This run uses the IHP SG13G2 PDK with a modified .lib file. The gates' delay, capacitance and power values were changed, so the results differ from those of the original IHP SG13G2. The other PDK files (.lef, .gds, wire RC) are unchanged.

<file path="config.mk">
export PLATFORM = ihp-sg13g2
export DESIGN_NAME = uart_tx_serializer_flat
export DESIGN_NICKNAME = d
export VERILOG_FILES = /design/src/rtl/uart_tx_serializer_if.sv /design/src/rtl/uart_tx_serializer.sv /design/src/flat_wrapper.sv
export SDC_FILE = /design/constraint.sdc
export NUM_CORES = 1
export LEC_CHECK = 0
export BUFFER_PORTS_ARGS = -buffer_cell sg13g2_buf_2
export CORE_MARGIN = 22
export CORE_UTILIZATION = 44
export DETAILED_ROUTE_END_ITERATION = 12
export LIB_FILES = /design/modified/sg13g2_stdcell_typ_1p20V_25C.lib
export PLACE_DENSITY_LB_ADDON = 0.05
export SLEW_MARGIN = 5
export SYNTH_ARGS = -nofsm -noshare
export SYNTH_HDL_FRONTEND = slang
export SYNTH_SLANG_ARGS = --single-unit
</file>
<file path="constraint.sdc">
create_clock -name clk -period 1.33 [get_ports clk]
set_clock_uncertainty 0.1 [all_clocks]
set_input_delay 0.0665 -clock clk [delete_from_list [all_inputs] [get_ports clk]]
set_output_delay 0.0665 -clock clk [all_outputs]
set_load 0.05 [all_outputs]
</file>
<file path="src/rtl/uart_tx_serializer_if.sv">
// uart_tx_serializer_if: show-ahead TX FIFO read port; master = serializer, slave = FIFO
interface uart_tx_serializer_if;
  logic       fifo_empty;
  logic [7:0] fifo_data;
  logic       fifo_read;
  modport master (input fifo_empty, fifo_data, output fifo_read);
  modport slave (output fifo_empty, fifo_data, input fifo_read);
endinterface

</file>
<file path="src/rtl/uart_tx_serializer.sv">
// uart_tx_serializer: pops bytes from a show-ahead FIFO and sends 8N1/8P1/8N2 frames; ports clk, rst (async high), tx_enable, fifo (read port), tx, tx_busy, tx_done
module uart_tx_serializer #(
  parameter int CLKS_PER_BIT = 16,
  parameter int PARITY_EN = 0,
  parameter int PARITY_ODD = 0,
  parameter int STOP_BITS = 1
) (
  input  logic                        clk,
  input  logic                        rst,
  input  logic                        tx_enable,
  uart_tx_serializer_if.master        fifo,
  output logic                        tx,
  output logic                        tx_busy,
  output logic                        tx_done
);
  localparam int CW = $clog2(CLKS_PER_BIT);
  typedef enum logic [2:0] {IDLE, START, DATA, PARITY, STOP} state_t;
  state_t        state_q, state_d;
  logic [CW-1:0] cnt_q, cnt_d;
  logic [2:0]    idx_q, idx_d;
  logic          stop_q, stop_d;
  logic [7:0]    sh_q, sh_d;
  logic          par_q, par_d, tx_q, tx_d, busy_q, busy_d, done_q, done_d;
  logic          last_bit, last_stop, pop;
  assign last_bit = cnt_q == CW'(CLKS_PER_BIT - 1);
  assign last_stop = state_q == STOP && last_bit && stop_q == 1'(STOP_BITS - 1);
  // Pops only from idle or in the very last stop cycle, giving zero-gap back-to-back frames
  assign pop = tx_enable & ~fifo.fifo_empty & (state_q == IDLE | last_stop);
  assign fifo.fifo_read = pop & ~rst;
  assign tx = tx_q;
  assign tx_busy = busy_q;
  assign tx_done = done_q;
  always_comb begin
    state_d = state_q;
    cnt_d = (state_q == IDLE || last_bit) ? '0 : cnt_q + 1'b1;
    idx_d = idx_q;
    stop_d = stop_q;
    sh_d = sh_q;
    par_d = par_q;
    tx_d = tx_q;
    case (state_q)
      START: if (last_bit) begin
        state_d = DATA;
        idx_d = 3'd0;
        tx_d = sh_q[0];
      end
      DATA: if (last_bit) begin
        if (idx_q == 3'd7) begin
          state_d = (PARITY_EN != 0) ? PARITY : STOP;
          tx_d = (PARITY_EN != 0) ? par_q : 1'b1;
          stop_d = 1'b0;
        end else begin
          idx_d = idx_q + 3'd1;
          tx_d = sh_q[idx_d];
        end
      end
      PARITY: if (last_bit) begin
        state_d = STOP;
        stop_d = 1'b0;
        tx_d = 1'b1;
      end
      STOP: if (last_bit) begin
        state_d = (stop_q == 1'(STOP_BITS - 1)) ? IDLE : STOP;
        stop_d = stop_q + 1'b1;
        tx_d = 1'b1;
      end
      default: ;
    endcase
    if (pop) begin
      state_d = START;
      cnt_d = '0;
      sh_d = fifo.fifo_data;
      par_d = ^fifo.fifo_data ^ PARITY_ODD[0];
      tx_d = 1'b0;
    end
    busy_d = state_d != IDLE;
    // Registered pulse: raised one cycle early so it lands in the final stop cycle
    done_d = state_q == STOP && cnt_q == CW'(CLKS_PER_BIT - 2) && stop_q == 1'(STOP_BITS - 1);
  end
  always_ff @(posedge clk or posedge rst) begin
    if (rst) begin
      state_q <= IDLE;
      cnt_q <= '0;
      idx_q <= '0;
      stop_q <= 1'b0;
      sh_q <= '0;
      par_q <= 1'b0;
      tx_q <= 1'b1;
      busy_q <= 1'b0;
      done_q <= 1'b0;
    end else begin
      state_q <= state_d;
      cnt_q <= cnt_d;
      idx_q <= idx_d;
      stop_q <= stop_d;
      sh_q <= sh_d;
      par_q <= par_d;
      tx_q <= tx_d;
      busy_q <= busy_d;
      done_q <= done_d;
    end
  end
endmodule
</file>
<file path="src/flat_wrapper.sv">
// flat-port wrapper written by rule: the top's interface ports become plain ports
module uart_tx_serializer_flat 
#(
  parameter int CLKS_PER_BIT = 16,
  parameter int PARITY_EN = 0,
  parameter int PARITY_ODD = 0,
  parameter int STOP_BITS = 1
)
  (clk, rst, tx_enable, tx, tx_busy, tx_done, fifo_fifo_empty, fifo_fifo_data, fifo_fifo_read);
  uart_tx_serializer_if fifo_i ();
  input  logic clk;
  input  logic rst;
  input  logic tx_enable;
  output logic tx;
  output logic tx_busy;
  output logic tx_done;
  input wire logic [$bits(fifo_i.fifo_empty)-1:0] fifo_fifo_empty;
  input wire logic [$bits(fifo_i.fifo_data)-1:0] fifo_fifo_data;
  output wire logic [$bits(fifo_i.fifo_read)-1:0] fifo_fifo_read;
  assign fifo_i.fifo_empty = fifo_fifo_empty;
  assign fifo_i.fifo_data = fifo_fifo_data;
  assign fifo_fifo_read = fifo_i.fifo_read;
  uart_tx_serializer #(.CLKS_PER_BIT(CLKS_PER_BIT), .PARITY_EN(PARITY_EN), .PARITY_ODD(PARITY_ODD), .STOP_BITS(STOP_BITS)) u_core (.clk(clk), .rst(rst), .tx_enable(tx_enable), .fifo(fifo_i), .tx(tx), .tx_busy(tx_busy), .tx_done(tx_done));
endmodule
</file>
<file path="ihp-sg13g2_excerpts/config.mk">
# Excerpt of ihp-sg13g2/config.mk
# A value set with ?= is a default, which the design's own settings replace.
export DONT_USE_CELLS += \
sg13g2_lgcp_1 \
sg13g2_sighold \
sg13g2_slgcp_1 \
sg13g2_dfrbp_2
export CORE_MARGIN ?= 17.5
export PLACE_DENSITY ?= 0.65
export MIN_ROUTING_LAYER    ?= Metal2
export MAX_ROUTING_LAYER    ?= Metal5
</file>
<file path="ihp-sg13g2_excerpts/tech.lef">
# Excerpt of ihp-sg13g2/lef/sg13g2_tech.lef
LAYER Metal2
  TYPE ROUTING ;
  DIRECTION VERTICAL ;
  PITCH 0.48 ;
  WIDTH 0.20 ;
END Metal2
LAYER Metal3
  TYPE ROUTING ;
  DIRECTION HORIZONTAL ;
  PITCH 0.42 ;
  WIDTH 0.20 ;
END Metal3
LAYER Metal4
  TYPE ROUTING ;
  DIRECTION VERTICAL ;
  PITCH 0.48 ;
  WIDTH 0.20 ;
END Metal4
LAYER Metal5
  TYPE ROUTING ;
  DIRECTION HORIZONTAL ;
  PITCH 0.42 ;
  WIDTH 0.20 ;
END Metal5
# Excerpt of ihp-sg13g2/lef/sg13g2_stdcell.lef
SITE CoreSite
  CLASS CORE ;
  SIZE 0.48 BY 3.78 ;
END CoreSite
</file>
<file path="ihp-sg13g2_excerpts/setRC.tcl">
# Excerpt of ihp-sg13g2/setRC.tcl
# kohm/um and pF/um, for estimates until the routed wires are extracted.
set_layer_rc -layer Metal2 -resistance 2.53519E-03 -capacitance 1.69121E-04
set_layer_rc -layer Metal3 -resistance 1.54329E-03 -capacitance 1.82832E-04
set_layer_rc -layer Metal4 -resistance 6.31424E-04 -capacitance 1.66454E-04
set_layer_rc -layer Metal5 -resistance 6.84051E-04 -capacitance 8.57431E-05
set_wire_rc -signal -resistance 2.07259E-03 -capacitance 1.73072E-04
set_wire_rc -clock -resistance 2.48603E-03 -capacitance 1.44812E-04
</file>
<file path="ihp-sg13g2_excerpts/modified/cells.lib">
/* modified .lib (not the original values) */
/* An excerpt, not the whole library; the values are the modified ones that the flow read. It holds,
   for a selection of cell families, the type with the most total area after synthesis of the first
   run. Some cells of the worst setup path after layout of the first run are included. Delay tables
   are given for some arcs of that path, cut to the rows and columns near its slews and loads.
   Further tables are examples, with their first few index points only. Other cells, attributes and
   tables are omitted. */
/* /design/modified/sg13g2_stdcell_typ_1p20V_25C.lib (modified) */
library (sg13g2_stdcell_typ_1p20V_25C) {
  delay_model : table_lookup;
  capacitive_load_unit (1,pf);
  leakage_power_unit : "1pW";
  time_unit : "1ns";
  voltage_unit : "1V";
  nom_voltage : 1.2;
  power_lut_template (POWER_7x7ds1) {
    variable_1 : input_transition_time;
    variable_2 : total_output_net_capacitance;
  }
  lu_table_template (TIMING_DELAY_7x7ds1) {
    variable_1 : input_net_transition;
    variable_2 : total_output_net_capacitance;
  }
  power_lut_template (passive_POWER_7x1ds1) {
    variable_1 : input_transition_time;
  }
  cell (sg13g2_a21oi_1) {
    area : 9.072;
    cell_leakage_power : 70.9757;
    pin (Y) {
      direction : "output";
      function : "!((A1*A2)+B1)";
      timing () {
        related_pin : "A1";
        timing_sense : negative_unate;
        timing_type : combinational;
        cell_rise (TIMING_DELAY_7x7ds1) {
          index_1 ("0.0186, 0.0966, 0.174");
          index_2 ("0.001, 0.0234, 0.039");
          values ( \
            "0.0361209, 0.137601, 0.206927", \
            "0.0559388, 0.162595, 0.232247", \
            "0.0667872, 0.183608, 0.254146" \
          );
        }
      }
    }
    pin (A1) {
      direction : "input";
      capacitance : 0.00304406;
    }
    pin (A2) {
      direction : "input";
      capacitance : 0.00307998;
    }
    pin (B1) {
      direction : "input";
      capacitance : 0.00290707;
    }
  }
  cell (sg13g2_and4_2) {
    area : 16.3296;
    cell_leakage_power : 201.743;
    pin (X) {
      direction : "output";
      function : "(A*B*C*D)";
      timing () {
        related_pin : "A";
        timing_sense : positive_unate;
        timing_type : combinational;
        cell_rise (TIMING_DELAY_7x7ds1) {
          index_1 ("0.0186, 0.0966");
          index_2 ("0.001, 0.0468");
          values ( \
            "0.138002, 0.234524", \
            "0.168999, 0.265732" \
          );
        }
      }
    }
    pin (A) {
      direction : "input";
      capacitance : 0.00182773;
    }
    pin (B) {
      direction : "input";
      capacitance : 0.00191929;
    }
    pin (C) {
      direction : "input";
      capacitance : 0.0019176;
    }
    pin (D) {
      direction : "input";
      capacitance : 0.00192277;
    }
  }
  cell (sg13g2_buf_1) {
    area : 7.2576;
    cell_leakage_power : 70.6029;
    pin (X) {
      direction : "output";
      function : "A";
    }
    pin (A) {
      direction : "input";
      capacitance : 0.00162964;
    }
  }
  cell (sg13g2_buf_2) {
    area : 9.072;
    pin (X) {
      direction : "output";
      function : "A";
      timing () {
        related_pin : "A";
        timing_sense : positive_unate;
        timing_type : combinational;
        cell_fall (TIMING_DELAY_7x7ds1) {
          index_1 ("0.0186, 0.0966");
          index_2 ("0.001, 0.0468");
          values ( \
            "0.0531115, 0.106634", \
            "0.084676, 0.13933" \
          );
        }
      }
    }
    pin (A) {
      direction : "input";
      capacitance : 0.00188587;
    }
  }
  cell (sg13g2_dfrbpq_1) {
    area : 48.9888;
    cell_leakage_power : 393.097;
    pin (Q) {
      direction : "output";
      function : "IQ";
    }
    pin (CLK) {
      direction : "input";
      capacitance : 0.00213265;
      internal_power () {
        rise_power (passive_POWER_7x1ds1) {
          index_1 ("0.0186, 0.0966");
          values ( \
            "0.0082851, 0.00799537" \
          );
        }
      }
    }
    pin (D) {
      direction : "input";
      capacitance : 0.00109311;
    }
    pin (RESET_B) {
      direction : "input";
      capacitance : 0.00391673;
    }
    ff (IQ,IQN) {
      clear : "RESET_B'";
      clocked_on : "CLK";
      next_state : "D";
    }
  }
  cell (sg13g2_dfrbpq_2) {
    area : 50.8032;
    pin (Q) {
      direction : "output";
      function : "IQ";
      timing () {
        related_pin : "CLK";
        timing_sense : non_unate;
        timing_type : rising_edge;
        cell_rise (TIMING_DELAY_7x7ds1) {
          index_1 ("0.0186, 0.0966");
          index_2 ("0.001, 0.0468");
          values ( \
            "0.165804, 0.236853", \
            "0.202978, 0.274017" \
          );
        }
      }
    }
    pin (CLK) {
      direction : "input";
      capacitance : 0.00213988;
    }
    pin (D) {
      direction : "input";
      capacitance : 0.00109593;
    }
    pin (RESET_B) {
      direction : "input";
      capacitance : 0.00395065;
    }
    ff (IQ,IQN) {
      clear : "RESET_B'";
      clocked_on : "CLK";
      next_state : "D";
    }
  }
  cell (sg13g2_inv_1) {
    area : 5.4432;
    cell_leakage_power : 84.4243;
    pin (Y) {
      direction : "output";
      function : "!(A)";
      timing () {
        related_pin : "A";
        timing_sense : negative_unate;
        timing_type : combinational;
        cell_rise (TIMING_DELAY_7x7ds1) {
          index_1 ("0.0186, 0.0966, 0.174");
          index_2 ("0.001, 0.0234, 0.039");
          values ( \
            "0.01748, 0.0721624, 0.108916", \
            "0.0338584, 0.108272, 0.146491", \
            "0.0420404, 0.136876, 0.179551" \
          );
        }
      }
    }
    pin (A) {
      direction : "input";
      capacitance : 0.00194987;
    }
  }
  cell (sg13g2_mux2_1) {
    area : 18.144;
    cell_leakage_power : 187.218;
    pin (X) {
      direction : "output";
      function : "(!S*A0)+(S*A1)";
      timing () {
        related_pin : "A0";
        timing_sense : positive_unate;
        timing_type : combinational;
        cell_rise (TIMING_DELAY_7x7ds1) {
          index_1 ("0.0186, 0.0966");
          index_2 ("0.001, 0.0234, 0.039");
          values ( \
            "0.0692086, 0.131073, 0.169959", \
            "0.100319, 0.162475, 0.201445" \
          );
        }
      }
      internal_power () {
        related_pin : "S";
        rise_power (POWER_7x7ds1) {
          index_1 ("0.0186, 0.0966");
          index_2 ("0.001, 0.0234");
          values ( \
            "0.00962138, 0.0100248", \
            "0.00952456, 0.00990753" \
          );
        }
      }
    }
    pin (A0) {
      direction : "input";
      capacitance : 0.00214102;
    }
    pin (A1) {
      direction : "input";
      capacitance : 0.00222115;
    }
    pin (S) {
      direction : "input";
      capacitance : 0.00388874;
    }
  }
  cell (sg13g2_nand4_1) {
    area : 10.8864;
    cell_leakage_power : 57.6902;
    pin (Y) {
      direction : "output";
      function : "!(A*B*C*D)";
      timing () {
        related_pin : "A";
        timing_sense : negative_unate;
        timing_type : combinational;
        cell_fall (TIMING_DELAY_7x7ds1) {
          index_1 ("0.0186, 0.0966, 0.174");
          index_2 ("0.001, 0.0234");
          values ( \
            "0.0651421, 0.269279", \
            "0.0949435, 0.307231", \
            "0.115941, 0.345129" \
          );
        }
      }
    }
    pin (A) {
      direction : "input";
      capacitance : 0.00246909;
    }
    pin (B) {
      direction : "input";
      capacitance : 0.00258889;
    }
    pin (C) {
      direction : "input";
      capacitance : 0.002605;
    }
    pin (D) {
      direction : "input";
      capacitance : 0.00257943;
    }
  }
  cell (sg13g2_nor2_1) {
    area : 7.2576;
    cell_leakage_power : 57.2172;
    pin (Y) {
      direction : "output";
      function : "!(A+B)";
      timing () {
        related_pin : "B";
        timing_sense : negative_unate;
        timing_type : combinational;
        cell_rise (TIMING_DELAY_7x7ds1) {
          index_1 ("0.0186, 0.0966");
          index_2 ("0.001, 0.0234");
          values ( \
            "0.0280005, 0.132628", \
            "0.0460715, 0.160519" \
          );
        }
      }
      internal_power () {
        related_pin : "B";
        rise_power (POWER_7x7ds1) {
          index_1 ("0.0186, 0.0966, 0.174");
          index_2 ("0.001, 0.0234");
          values ( \
            "0.00255497, 0.00303285", \
            "0.00245955, 0.00274313", \
            "0.0026358, 0.00271783" \
          );
        }
      }
    }
    pin (A) {
      direction : "input";
      capacitance : 0.0026758;
    }
    pin (B) {
      direction : "input";
      capacitance : 0.00256877;
    }
  }
  cell (sg13g2_o21ai_1) {
    area : 9.072;
    cell_leakage_power : 148.169;
    pin (Y) {
      direction : "output";
      function : "!((A1+A2)*B1)";
      timing () {
        related_pin : "A2";
        timing_sense : negative_unate;
        timing_type : combinational;
        cell_rise (TIMING_DELAY_7x7ds1) {
          index_1 ("0.0186, 0.0966, 0.174");
          index_2 ("0.001, 0.0234");
          values ( \
            "0.0514657, 0.1904", \
            "0.0773497, 0.221753", \
            "0.095517, 0.25238" \
          );
        }
      }
    }
    pin (A1) {
      direction : "input";
      capacitance : 0.00249495;
    }
    pin (A2) {
      direction : "input";
      capacitance : 0.00247204;
    }
    pin (B1) {
      direction : "input";
      capacitance : 0.00237513;
    }
  }
  cell (sg13g2_xor2_1) {
    area : 14.5152;
    cell_leakage_power : 136.765;
    pin (X) {
      direction : "output";
      function : "(A^B)";
      timing () {
        related_pin : "A";
        timing_sense : non_unate;
        timing_type : combinational;
        cell_rise (TIMING_DELAY_7x7ds1) {
          index_1 ("0.0186, 0.0966");
          index_2 ("0.001, 0.0234, 0.039");
          values ( \
            "0.0710587, 0.230707, 0.34005", \
            "0.105681, 0.270758, 0.380457" \
          );
        }
      }
    }
    pin (A) {
      direction : "input";
      capacitance : 0.00488348;
    }
    pin (B) {
      direction : "input";
      capacitance : 0.00436527;
    }
  }
}
</file>
The following results are with the modified .lib, not the original.
-- Cells and area after synthesis of the first run, for the excerpt's cell types
- instances and area (cell type ; count ; area (sq um)):
    dfrbpq_1 ; 22 ; 1077.8
    mux2_1 ; 8 ; 145.2
    nor2_1 ; 15 ; 108.9
    o21ai_1 ; 12 ; 108.9
    a21oi_1 ; 8 ; 72.6
    nand4_1 ; 5 ; 54.4
    inv_1 ; 8 ; 43.5
    buf_1 ; 4 ; 29.0
    xor2_1 ; 2 ; 29.0
    and4_2 ; 1 ; 16.3
    buf_2 ; 1 ; 9.1
    other types (13) ; 27 ; 308.4
    all cells ; 113 ; 2003.1

-- Slew, load and delay along the final worst setup path of the first run
With extracted wires. A load is pins plus wire; the timer also models wire resistance, so a delay can differ from the table's value at that load.
- kind: register to output
- clock arrival at the launching flip-flop: 0.1608 ns
- arc by arc (cell type ; arc ; edge in and out ; input wire delay (ns) ; slew at the input (ns) ; fanout ; output load (pF) ; cell delay (ns) ; output arrival (ns)):
    dfrbpq_2 ; CLK->Q ; rise->rise ; 0.0000 ; 0.0516 ; 5 ; 0.0174 ; 0.2068 ; 0.3676
    nand4_1 ; C->Y ; rise->fall ; 0.0003 ; 0.0474 ; 1 ; 0.0032 ; 0.1210 ; 0.4888
    buf_2 ; A->X ; fall->fall ; 0.0000 ; 0.0883 ; 2 ; 0.0107 ; 0.0928 ; 0.5817
    o21ai_1 ; A2->Y ; fall->rise ; 0.0002 ; 0.0268 ; 1 ; 0.0043 ; 0.0750 ; 0.6568
    nand4_1 ; A->Y ; rise->fall ; 0.0000 ; 0.0704 ; 1 ; 0.0029 ; 0.1025 ; 0.7594
    buf_2 ; A->X ; fall->fall ; 0.0000 ; 0.0872 ; 6 ; 0.0191 ; 0.1023 ; 0.8617
    buf_2 ; A->X ; fall->fall ; 0.0003 ; 0.0370 ; 4 ; 0.0201 ; 0.0829 ; 0.9449
    nor2_1 ; B->Y ; fall->rise ; 0.0002 ; 0.0373 ; 1 ; 0.0074 ; 0.0631 ; 1.0082
    buf_8 ; A->X ; rise->rise ; 0.0000 ; 0.0627 ; 1 ; 0.0531 ; 0.0847 ; 1.0929
- data arrival time: 1.0938 ns
- data required time: 1.1635 ns
- setup slack: 0.0697 ns

The following results are with the modified .lib, not the original.
==> run_results.csv, run 1 <==
group,metric,value,unit
detailed_routing,wl_metal2,1.86,mm
place,dpl.hpwl,2.43,mm
timing,drv_fanout,0,
power,peakVddDrop,4.39,mV
finish,final_common_cell,"buf_1",
timing,worst_slack,0.0697,ns
yosys,synth-seq-cells,22,
place,placed_cell_area,2140,sq um
setup_path,endpoint_kind,"output pin",
detailed_routing,final_antenna_net_count,0,
yosys,syn_nets,125,
detailed_routing,routed-via-count,930,
global_routing,antenna_found_initial,0,
place,portBuffers,15,
setup_path,cp_max_fo,6,
clocking,cts_inserted_buffers,5,
yosys,seq_area_frac_synth,53.8,%
clocking,cts_tree,"built",
timing,rsz0062_at_grt,"no",
detailed_routing,wl_metal3,1.57,mm
power,p_per_area,361,nW/um^2
place,gp_congestion,0.488,
floorplanning,fp-row-count,17,
finish,design_area,2470,sq um
timing,maxSlewHeadroom,90.6,%
yosys,ys_top_cells_by_area,"dfrbpq_1 54%, mux2_1 7.2%, nor2_1 5.4%, o21ai_1 5.4%, a21oi_1 3.6%",
setup_path,cp_data_required_time,1.16,ns
floorplanning,die_x,111,um
run,drv_cap,0,
clocking,clock_path_buffers,2,
clocking,cts-root-buf,"buf_2",
global_routing,grt_max_degree,9,
finish,finalNetCount,174,
clocking,htreeDepth,2,
floorplanning,io_pins,16,
outcome,status,"finished, final reports clean",
finish,mostFrequentLayoutCells,"23 x buf_1, 22 x buf_2, 18 x dfrbpq_1",
detailed_routing,drc,0,
worst_hold_path,hold_path_class,"in2async",
yosys,yosysWarnings,1,
power,p_leak,118,nW
timing,tightest_slew,0.236,ns
global_routing,grt_pass1_wl,5.52,mm
timing,hold_viol_final,0,
timing,fin_crit_sh,94.8,%
clocking,cts.sinks,22,
timing,finalMaxSlewViolations,0,
timing,max_freq,793,MHz
clocking,clk_pin_slew,0.05,ns
floorplanning,core,4320,sq um
finish,antenna_cells,0,
global_routing,grt_pass1_vias,920,
timing,setup-violations-final,0,
global_routing,grt_use_total,3.97,%
detailed_routing,firstDrtPassIters,3,
detailed_routing,vias_per_cell,5.74,
yosys,synth.distinct_cells,24,
detailed_routing,drt_wl_total,3.46,mm
yosys,synth_top_area_share,53.8,%
floorplanning,die_y,111,um
setup_path,worstSetupStartpointType,"register",
finish,postLayoutCoreUtil,57.2,%
setup_path,worstSetupPathType,"reg2out",
detailed_routing,drt_iter0_markers,55,
yosys,syn-cell-area,2000,sq um
global_routing,grt_overflow,0,
yosys,syn-instance-count,113,
timing,fin_tns_setup,0,ns
timing,period_needed,1.26,ns
finish,drive_gt1_share,19.1,%
yosys,syn_area_per_cell,17.7,sq um
clocking,clock_latency,0.16,ns
detailed_routing,wire_per_inst,21.4,um
place,pre_cts_ws,0.126,ns
floorplanning,taps,0,
finish,area_growth,23.3,%
floorplanning,die-area,12400,sq um
detailed_routing,wl_metal4,33,um
setup_path,cp.arrival,1.09,ns
floorplanning,initial_core_util,46.4,%
timing,fin_hold_ws,0.0699,ns
yosys,synth_top_area_cell,"dfrbpq_1",
yosys,synthFlopType,"dfrbpq_1",
-- Yosys cell counts (2+ instances only) --
library cell	number
dfrbpq_1	22
nor2_1	15
o21ai_1	12
a21oi_1	8
inv_1	8
mux2_1	8
nand2_1	7
nand2b_1	5
nand4_1	5
buf_1	4
a221oi_1	3
mux2_2	2
nand3_1	2
xor2_1	2
-- final timing paths --
kind / to / slack, ns / cells past startpoint / from
setup / recovery: fifo_fifo_read / 0.07 / 8 / u_core.cnt_q[0]
hold / removal: u_core.sh_q[2] / 0.07 / 2 / rst
setup reg to reg: u_core.tx_busy / 0.10 / 10 / u_core.cnt_q[0]
hold reg to reg: u_core.tx / 0.20 / 2 / u_core.tx
max in group asynchronous: u_core.cnt_q[2] / 0.84 / 3 / rst
min in group clk: u_core.state_q[0] / 0.11 / 5 / tx_enable
-- registers in the layout, summed over array words and instances, names as in the netlist --
register / count
u_core.tx_busy: 1
u_core.sh_q: 8
u_core.stop_q: 1
u_core.idx_q: 3
u_core.tx_done: 1
u_core.cnt_q: 4
u_core.tx: 1
u_core.state_q: 3
-- routing by layer --
layer | up-vias | track usage (%) | part of all wire, %
Metal1 | 504 | - | -
Metal2 | 418 | 9.87 | 54
Metal3 | 8 | 6.45 | 45
Metal4 | 0 | 0 | 0.95
Metal5 | - | 0 | 0
-- critical path, cell delays in order, from the launching register on --
cell	delay, ns
dfrbpq_2	0.21
nand4_1	0.12
buf_2	0.09
o21ai_1	0.07
nand4_1	0.10
buf_2	0.10
buf_2	0.08
nor2_1	0.06
buf_8	0.08
-- kinds of logic (layout without fill, tap and decap cells) --
| kind of cell | Yosys count | count (layout) | synth area share [%] |
|---|---|---|---|
| AO/OA/AOI/OAI | 24 | 24 | 11.8 |
| XOR/XNOR | 3 | 3 | 2.17 |
| AND/OR/NAND/NOR | 39 | 39 | 17.0 |
| buffers and inverters | 15 | 64 | 5.98 |
| multiplexers | 10 | 10 | 9.24 |
| flip-flops | 22 | 22 | 53.8 |
-- power breakdown --
group | switching, mW | internal, mW
registers | 0 | 0.654
logic | 0.0105 | 0.0247
clock network | 0.116 | 0.0869
-- final cells by class --
| cell class | count | area [sq um] |
|---|---|---|
| Inverter | 8 | 43.5 |
| Clock inverter | 2 | 10.9 |
| Clock buffer | 5 | 45.4 |
| Sequential cell | 22 | 1090 |
| Fill cell | 237 | 1850 |
| Multi-Input combinational cell | 76 | 809 |
| Timing Repair Buffer | 49 | 475 |
-- repair_timing --
action	CTS	global route
setup buffers	4	12
hold buffers	8	0
hold endpoints to repair	8	0
setup endpoints to repair	1	5
gates resized for setup	3	7
pin swaps	1	3
-- through the flow --
step / total power, mW / cells
final: 0.893 / 162
after global routing: 0.928 / 162
after CTS: 0.898 / 151
after detailed placement: 0.682 / 132
after global placement: 0.682 / 132
after floorplan: 0.667 / 113
Power figures use the tool's default switching activity.
==> run 2, diff against run 1 <==
Settings changed: REMOVE_ABC_BUFFERS set to 1.
Clock period 1.33 ns to 1.4 ns, I/O delays scaled along.
The following results are with the modified .lib, not the original.
==> run 2 against run 1 <==
Core utilization down 3.2 points. Final area shrank 5.5%. Sequential cell count is the same. Sequential power fell by 4.9%. Combinational power down 7.1%. Clock-buffer cell count unchanged. Critical path type unchanged. Highest routed layer unchanged.
==> run_results.csv, run 2 (synthesis gave the netlist of run 1 again) <==
group,metric,value,unit
timing,hold_viol_final,0,
setup_path,cp_slowest_cell,"dfrbpq_1",
setup_path,cp_max_fo,7,
detailed_routing,drt_wl_total,3.19,mm
detailed_routing,firstDrtPassIters,4,
setup_path,worstSetupStartpointType,"register",
timing,fin_crit_sh,90.5,%
clocking,clock_latency,0.15,ns
timing,tightest_slew,0.209,ns
finish,register_area,1080,sq um
power,seqPwrFrac,73.9,%
timing,worst_slack,0.133,ns
timing,drv_fanout,0,
timing,finalMaxSlewViolations,0,
timing,setup-violations-final,0,
place,placed_cell_area,2130,sq um
global_routing,grt_max_degree,9,
finish,finalNonFillerCells,147,
clocking,cts_inserted_buffers,5,
detailed_routing,wire_per_inst,21.7,um
setup_path,worstSetupPathType,"reg2out",
clocking,htreeDepth,2,
setup_path,cp.arrival,1.10,ns
detailed_routing,drc,0,
floorplanning,fp-row-count,17,
power,swShare,13.6,%
power,p_per_area,360,nW/um^2
setup_path,critical_path.max_stage_delay,0.23,ns
detailed_routing,routed-via-count,881,
worst_hold_path,hold_path_class,"in2async",
finish,regMostFlops,"u_core.sh_q",
global_routing,grt_overflow,0,
finish,drive_gt1_share,17.0,%
floorplanning,die_y,111,um
finish,postLayoutCoreUtil,54.0,%
floorplanning,die_x,111,um
finish,reg.largest.list,"u_core.sh_q (8), u_core.cnt_q (4)",
finish,mostFrequentLayoutCells,"21 x buf_2, 21 x dfrbpq_1, 15 x nor2_1",
finish,fillers,251,
finish,finalNetCount,159,
place,dpl.hpwl,2.48,mm
power,pwr-share-clk,22.2,%
power,peakVddDrop,2.77,mV
power,switchingPower,114,uW
finish,multiInputGateArea,806,sq um
clocking,clk_pin_slew,0.05,ns
finish,largest_reg_flops,8,
setup_path,path_cells,"nand4_1 -> o21ai_1 -> nand4_1 -> buf_1 -> buf_2 -> nor2_1 -> buf_2",
outcome,status,"finished, final reports clean",
finish,area_growth,16.5,%
setup_path,path_buf_inv,3,
power,p_leak,124,nW
global_routing,grt_use_total,3.86,%
place,portBuffers,15,
clocking,cts-root-buf,"buf_2",
setup_path,cp_data_required_time,1.23,ns
timing,period_needed,1.27,ns
timing,max_freq,789,MHz
timing,rsz0062_at_grt,"no",
place,pre_cts_ws,0.101,ns
finish,antenna_cells,0,
place,gp_congestion,0.505,
global_routing,antenna_found_initial,0,
floorplanning,initial_core_util,46.4,%
setup_path,endpoint_kind,"output pin",
floorplanning,taps,0,
clocking,cts.sinks,22,
timing,maxSlewHeadroom,91.6,%
floorplanning,core,4320,sq um
floorplanning,io_pins,16,
global_routing,grt_pass1_wl,5.32,mm
detailed_routing,vias_per_cell,5.99,
detailed_routing,final_antenna_net_count,0,
clocking,cts_tree,"built",
finish,design_area,2330,sq um
detailed_routing,drt_iter0_markers,53,
clocking,clock_path_buffers,2,
run,drv_cap,0,
floorplanning,die-area,12400,sq um
power,combPwrFrac,3.9,%
power,power.internal,727,uW
timing,fin_hold_ws,0.0972,ns
global_routing,grt_pass1_vias,958,
place,dp_cells,130,
setup_path,path_delay_family,"buffers and inverters",
run 2: cell count changes in the layout (fill, tap and decap cells not counted), sizes merged:
| cell | previous run | this run |
|---|---|---|
| buf | 46 | 31 |
run 2: routing by layer:
metal   vias to the layer above  track usage (%)  routed length [um]
Metal1                      479                -                   -
Metal2                      386             8.82                1560
Metal3                       16             6.86                1560
Metal4                        0                0                  71
Metal5                        -                0                   0
run 2: layout make-up:
cell class / count / area share (%)
clock buffers: 5 / 1.94
repair buffers: 34 / 14.9
clock inverters: 2 / 0.467
inverters: 8 / 1.87
flip-flops and latches: 22 / 46.3
multi-input cells: 76 / 34.5
run 2: repair_timing:
action	CTS	global route
setup buffers	2	0
endpoints found under the setup margin	1	1
hold buffers	8	0
pin swaps	1	0
gates resized for setup	0	1
hold endpoints to repair	8	0
run 2: power groups by stage:
stage | clock network (mW) | registers, mW | logic [mW]
after floorplan | 0 | 0.629 | 0.00476
after global placement | 0 | 0.629 | 0.0180
after detailed placement | 0 | 0.629 | 0.0187
after CTS | 0.199 | 0.620 | 0.0334
after global routing | 0.218 | 0.620 | 0.0353
final | 0.187 | 0.622 | 0.0327
run 2: final timing paths:
| check | to | from | slack [ns] | cells past startpoint |
|---|---|---|---|---|
| max | fifo_fifo_read | u_core.cnt_q[1] | 0.13 | 7 |
| min | u_core.tx | rst | 0.1 | 2 |
| max reg2reg | u_core.sh_q[6] | u_core.cnt_q[1] | 0.21 | 7 |
| min reg2reg | u_core.cnt_q[0] | u_core.cnt_q[0] | 0.19 | 1 |
| max in group asynchronous | u_core.state_q[2] | rst | 0.88 | 3 |
| min in group clk | u_core.state_q[0] | tx_enable | 0.14 | 5 |
run 2: through the flow:
step | total power [mW] | setup TNS, ns
3_5_place_dp | 0.647 | 0
6_report | 0.841 | 0
3_3_place_gp | 0.647 | 0
2_1_floorplan | 0.633 | -1.05
4_1_cts | 0.852 | 0
5_1_grt | 0.873 | 0
==> run 3, diff against run 2 <==
Settings changed: ABC_AREA set to 1.
The following results are with the modified .lib, not the original.
==> run 3 against run 2 <==
Power fell by 0.13%. Sequential power is 2% lower. Critical path type unchanged. Clock-buffer cell count did not move. Final area is 4.0% higher. Largest power group unchanged. Maximum frequency up 5.1%. Clock power increased by 6%. Critical path depth is the same. First-iteration DRC count increased by 55%. Global-route usage rose by 0.25 points.
==> run_results.csv, run 3 <==
group,metric,value,unit
timing,worst_slack,0.194,ns
timing,setup-violations-final,0,
floorplanning,core,4700,sq um
setup_path,cp-startpoint,"u_core.state_q[2]",
setup_path,cp.arrival,1.04,ns
floorplanning,taps,0,
finish,area_growth,13.6,%
yosys,synth.most_common_cell,"nor2_1",
setup_path,cp_slowest_cell,"dfrbpq_1",
run,drv_cap,0,
timing,max_freq,829,MHz
finish,fillers,283,
clocking,cts_inserted_buffers,5,
yosys,seq_area_frac_synth,50.5,%
finish,antenna_cells,0,
place,pre_cts_ws,0.321,ns
yosys,syn_area_per_cell,14.7,sq um
setup_path,worstSetupPathType,"reg2out",
finish,register_area,1080,sq um
global_routing,antenna_found_initial,0,
yosys,synthTopCellsByCount,"29 x nor2_1, 28 x inv_1, 22 x dfrbpq_1",
setup_path,critical_path.max_stage_delay,0.25,ns
clocking,htreeDepth,2,
power,peakVddDrop,4.32,mV
timing,fin_tns_setup,0,ns
timing,rsz0062_at_grt,"no",
detailed_routing,drt_iter0_markers,82,
place,dpl.hpwl,2.60,mm
yosys,yosysWarnings,1,
timing,drv_fanout,0,
floorplanning,die_y,114,um
setup_path,path_cells,"nor3_2 -> nor2_1 -> inv_4 -> nand2_2 -> buf_1 -> nor2_1 -> buf_2",
clocking,cts.sinks,22,
detailed_routing,drt_wl_total,3.39,mm
timing,period_needed,1.21,ns
finish,regMostFlops,"u_core.sh_q",
setup_path,cpMostUsedCell,"nor2_1",
clocking,clk_pin_slew,0.05,ns
setup_path,rr_startpoint,"u_core.state_q[2]",
detailed_routing,wl_metal3,1.44,mm
yosys,synth.distinct_cells,19,
yosys,synth-seq-cells,22,
floorplanning,io_pins,16,
timing,maxSlewHeadroom,93.2,%
floorplanning,fp-row-count,18,
yosys,ys_top_cells_by_area,"dfrbpq_1 50%, nor2_1 9.9%, a21oi_1 7.2%, inv_1 7.1%, nor3_1 5.1%",
clocking,cts_tree,"built",
place,gp_congestion,0.501,
global_routing,grt_max_degree,9,
global_routing,grt_use_total,4.12,%
floorplanning,initial_core_util,45.4,%
outcome,status,"finished, final reports clean",
clocking,cts_setup_buffers,0,
setup_path,r2r_setup_slack,0.32,ns
worst_hold_path,hold_path_class,"in2async",
detailed_routing,drc,0,
timing,hold_viol_final,0,
yosys,synthFlopType,"dfrbpq_1",
detailed_routing,firstDrtPassIters,4,
global_routing,grt_overflow,0,
finish,reg.largest.list,"u_core.sh_q (8), u_core.cnt_q (4)",
timing,tightest_slew,0.169,ns
global_routing,grt_pass1_vias,1000,
global_routing,grt_pass1_wl,5.70,mm
power,p_leak,140,nW
finish,largest_reg_flops,8,
detailed_routing,wl_metal2,1.90,mm
setup_path,endpoint_kind,"output pin",
floorplanning,die-area,12900,sq um
yosys,syn-cell-area,2140,sq um
finish,final_common_cell,"inv_1",
setup_path,worstSetupStartpointType,"register",
yosys,synth_top_area_share,50.5,%
finish,drive_gt1_share,16.3,%
detailed_routing,top_layer,"Metal4",
yosys,syn-instance-count,145,
clocking,clock_latency,0.16,ns
floorplanning,die_x,114,um
finish,finalNetCount,190,
finish,multiInputGateArea,818,sq um
detailed_routing,wl_metal4,53,um
timing,fin_crit_sh,86.1,%
detailed_routing,routed-via-count,962,
place,portBuffers,15,
detailed_routing,vias_per_cell,5.40,
power,p_per_area,346,nW/um^2
yosys,synth_top_area_cell,"dfrbpq_1",
detailed_routing,final_antenna_net_count,0,
setup_path,cp_max_fo,8,
setup_path,rr_worst_depth,8,
timing,finalMaxSlewViolations,0,
clocking,clock_path_buffers,2,
clocking,cts-root-buf,"buf_2",
detailed_routing,wire_per_inst,19.0,um
setup_path,cp_data_required_time,1.23,ns
finish,mostFrequentLayoutCells,"30 x inv_1, 29 x nor2_1, 22 x dfrbpq_1",
setup_path,regToRegEndpoint,"u_core.sh_q[7]",
## run 3: kinds of logic after synthesis
logic type,count (synthesis),synth area share (%)
buf+inv,32,11.2
compound gates,22,9.35
simple gates,65,25.6
mux,4,3.40
flops,22,50.5
## run 3: report_power, final
| part | internal, mW | switching (mW) | total [mW] |
|---|---|---|---|
| sequential | 0.608 | 0 | 0.608 |
| combinational | 0.0241 | 0.0105 | 0.0346 |
| clock | 0.0827 | 0.115 | 0.198 |
| total | 0.714 | 0.126 | 0.840 |
## run 3: repair_timing
action | 4_1_cts | 5_1_grt
resized for setup | 0 | 0
hold buffers | 8 | 0
hold endpoints to repair | 8 | 0
## run 3: worst max-delay path by stage
stage | to | slack [ns]
finish | fifo_fifo_read | 0.19
global route | fifo_fifo_read | 0.07
CTS | fifo_fifo_read | 0.16
detailed placement | u_core.sh_q[3] | 0.32
global placement | u_core.sh_q[3] | 0.35
floorplan | fifo_fifo_read | 0.40
## run 3: per-layer routing
metal,vias up,GRT usage (%)
Metal4,0,0.154
Metal3,10,6.16
Metal2,414,10.8
Metal5,-,0
Metal1,538,-
## run 3: critical path: cells and delay by family (launching register included)
family / cells / cell delay [ns]
and+or+nand+nor: 4 / 0.32
buffers and inverters: 3 / 0.30
DFF: 1 / 0.25
## run 3: stage by stage
step	util [%]	instance area [sq um]	hold WS (ns)	power, mW	instances
3_3_place_gp	47.6	2240	0.118	0.636	163
2_1_floorplan	-	2070	0.0630	0.621	143
6_report	51.6	2430	0.0404	0.840	178
3_5_place_dp	47.6	2240	0.123	0.636	163
5_1_grt	51.6	2430	0.0322	0.867	178
4_1_cts	51.6	2430	0.0313	0.848	178
## run 3: area by class of cell
type | count | area share [%]
flip-flops and latches | 22 | 44.4
inverters | 30 | 7.03
multi-input cells | 91 | 33.7
clock buffers | 5 | 1.87
clock inverters | 2 | 0.449
repair buffers | 28 | 12.5
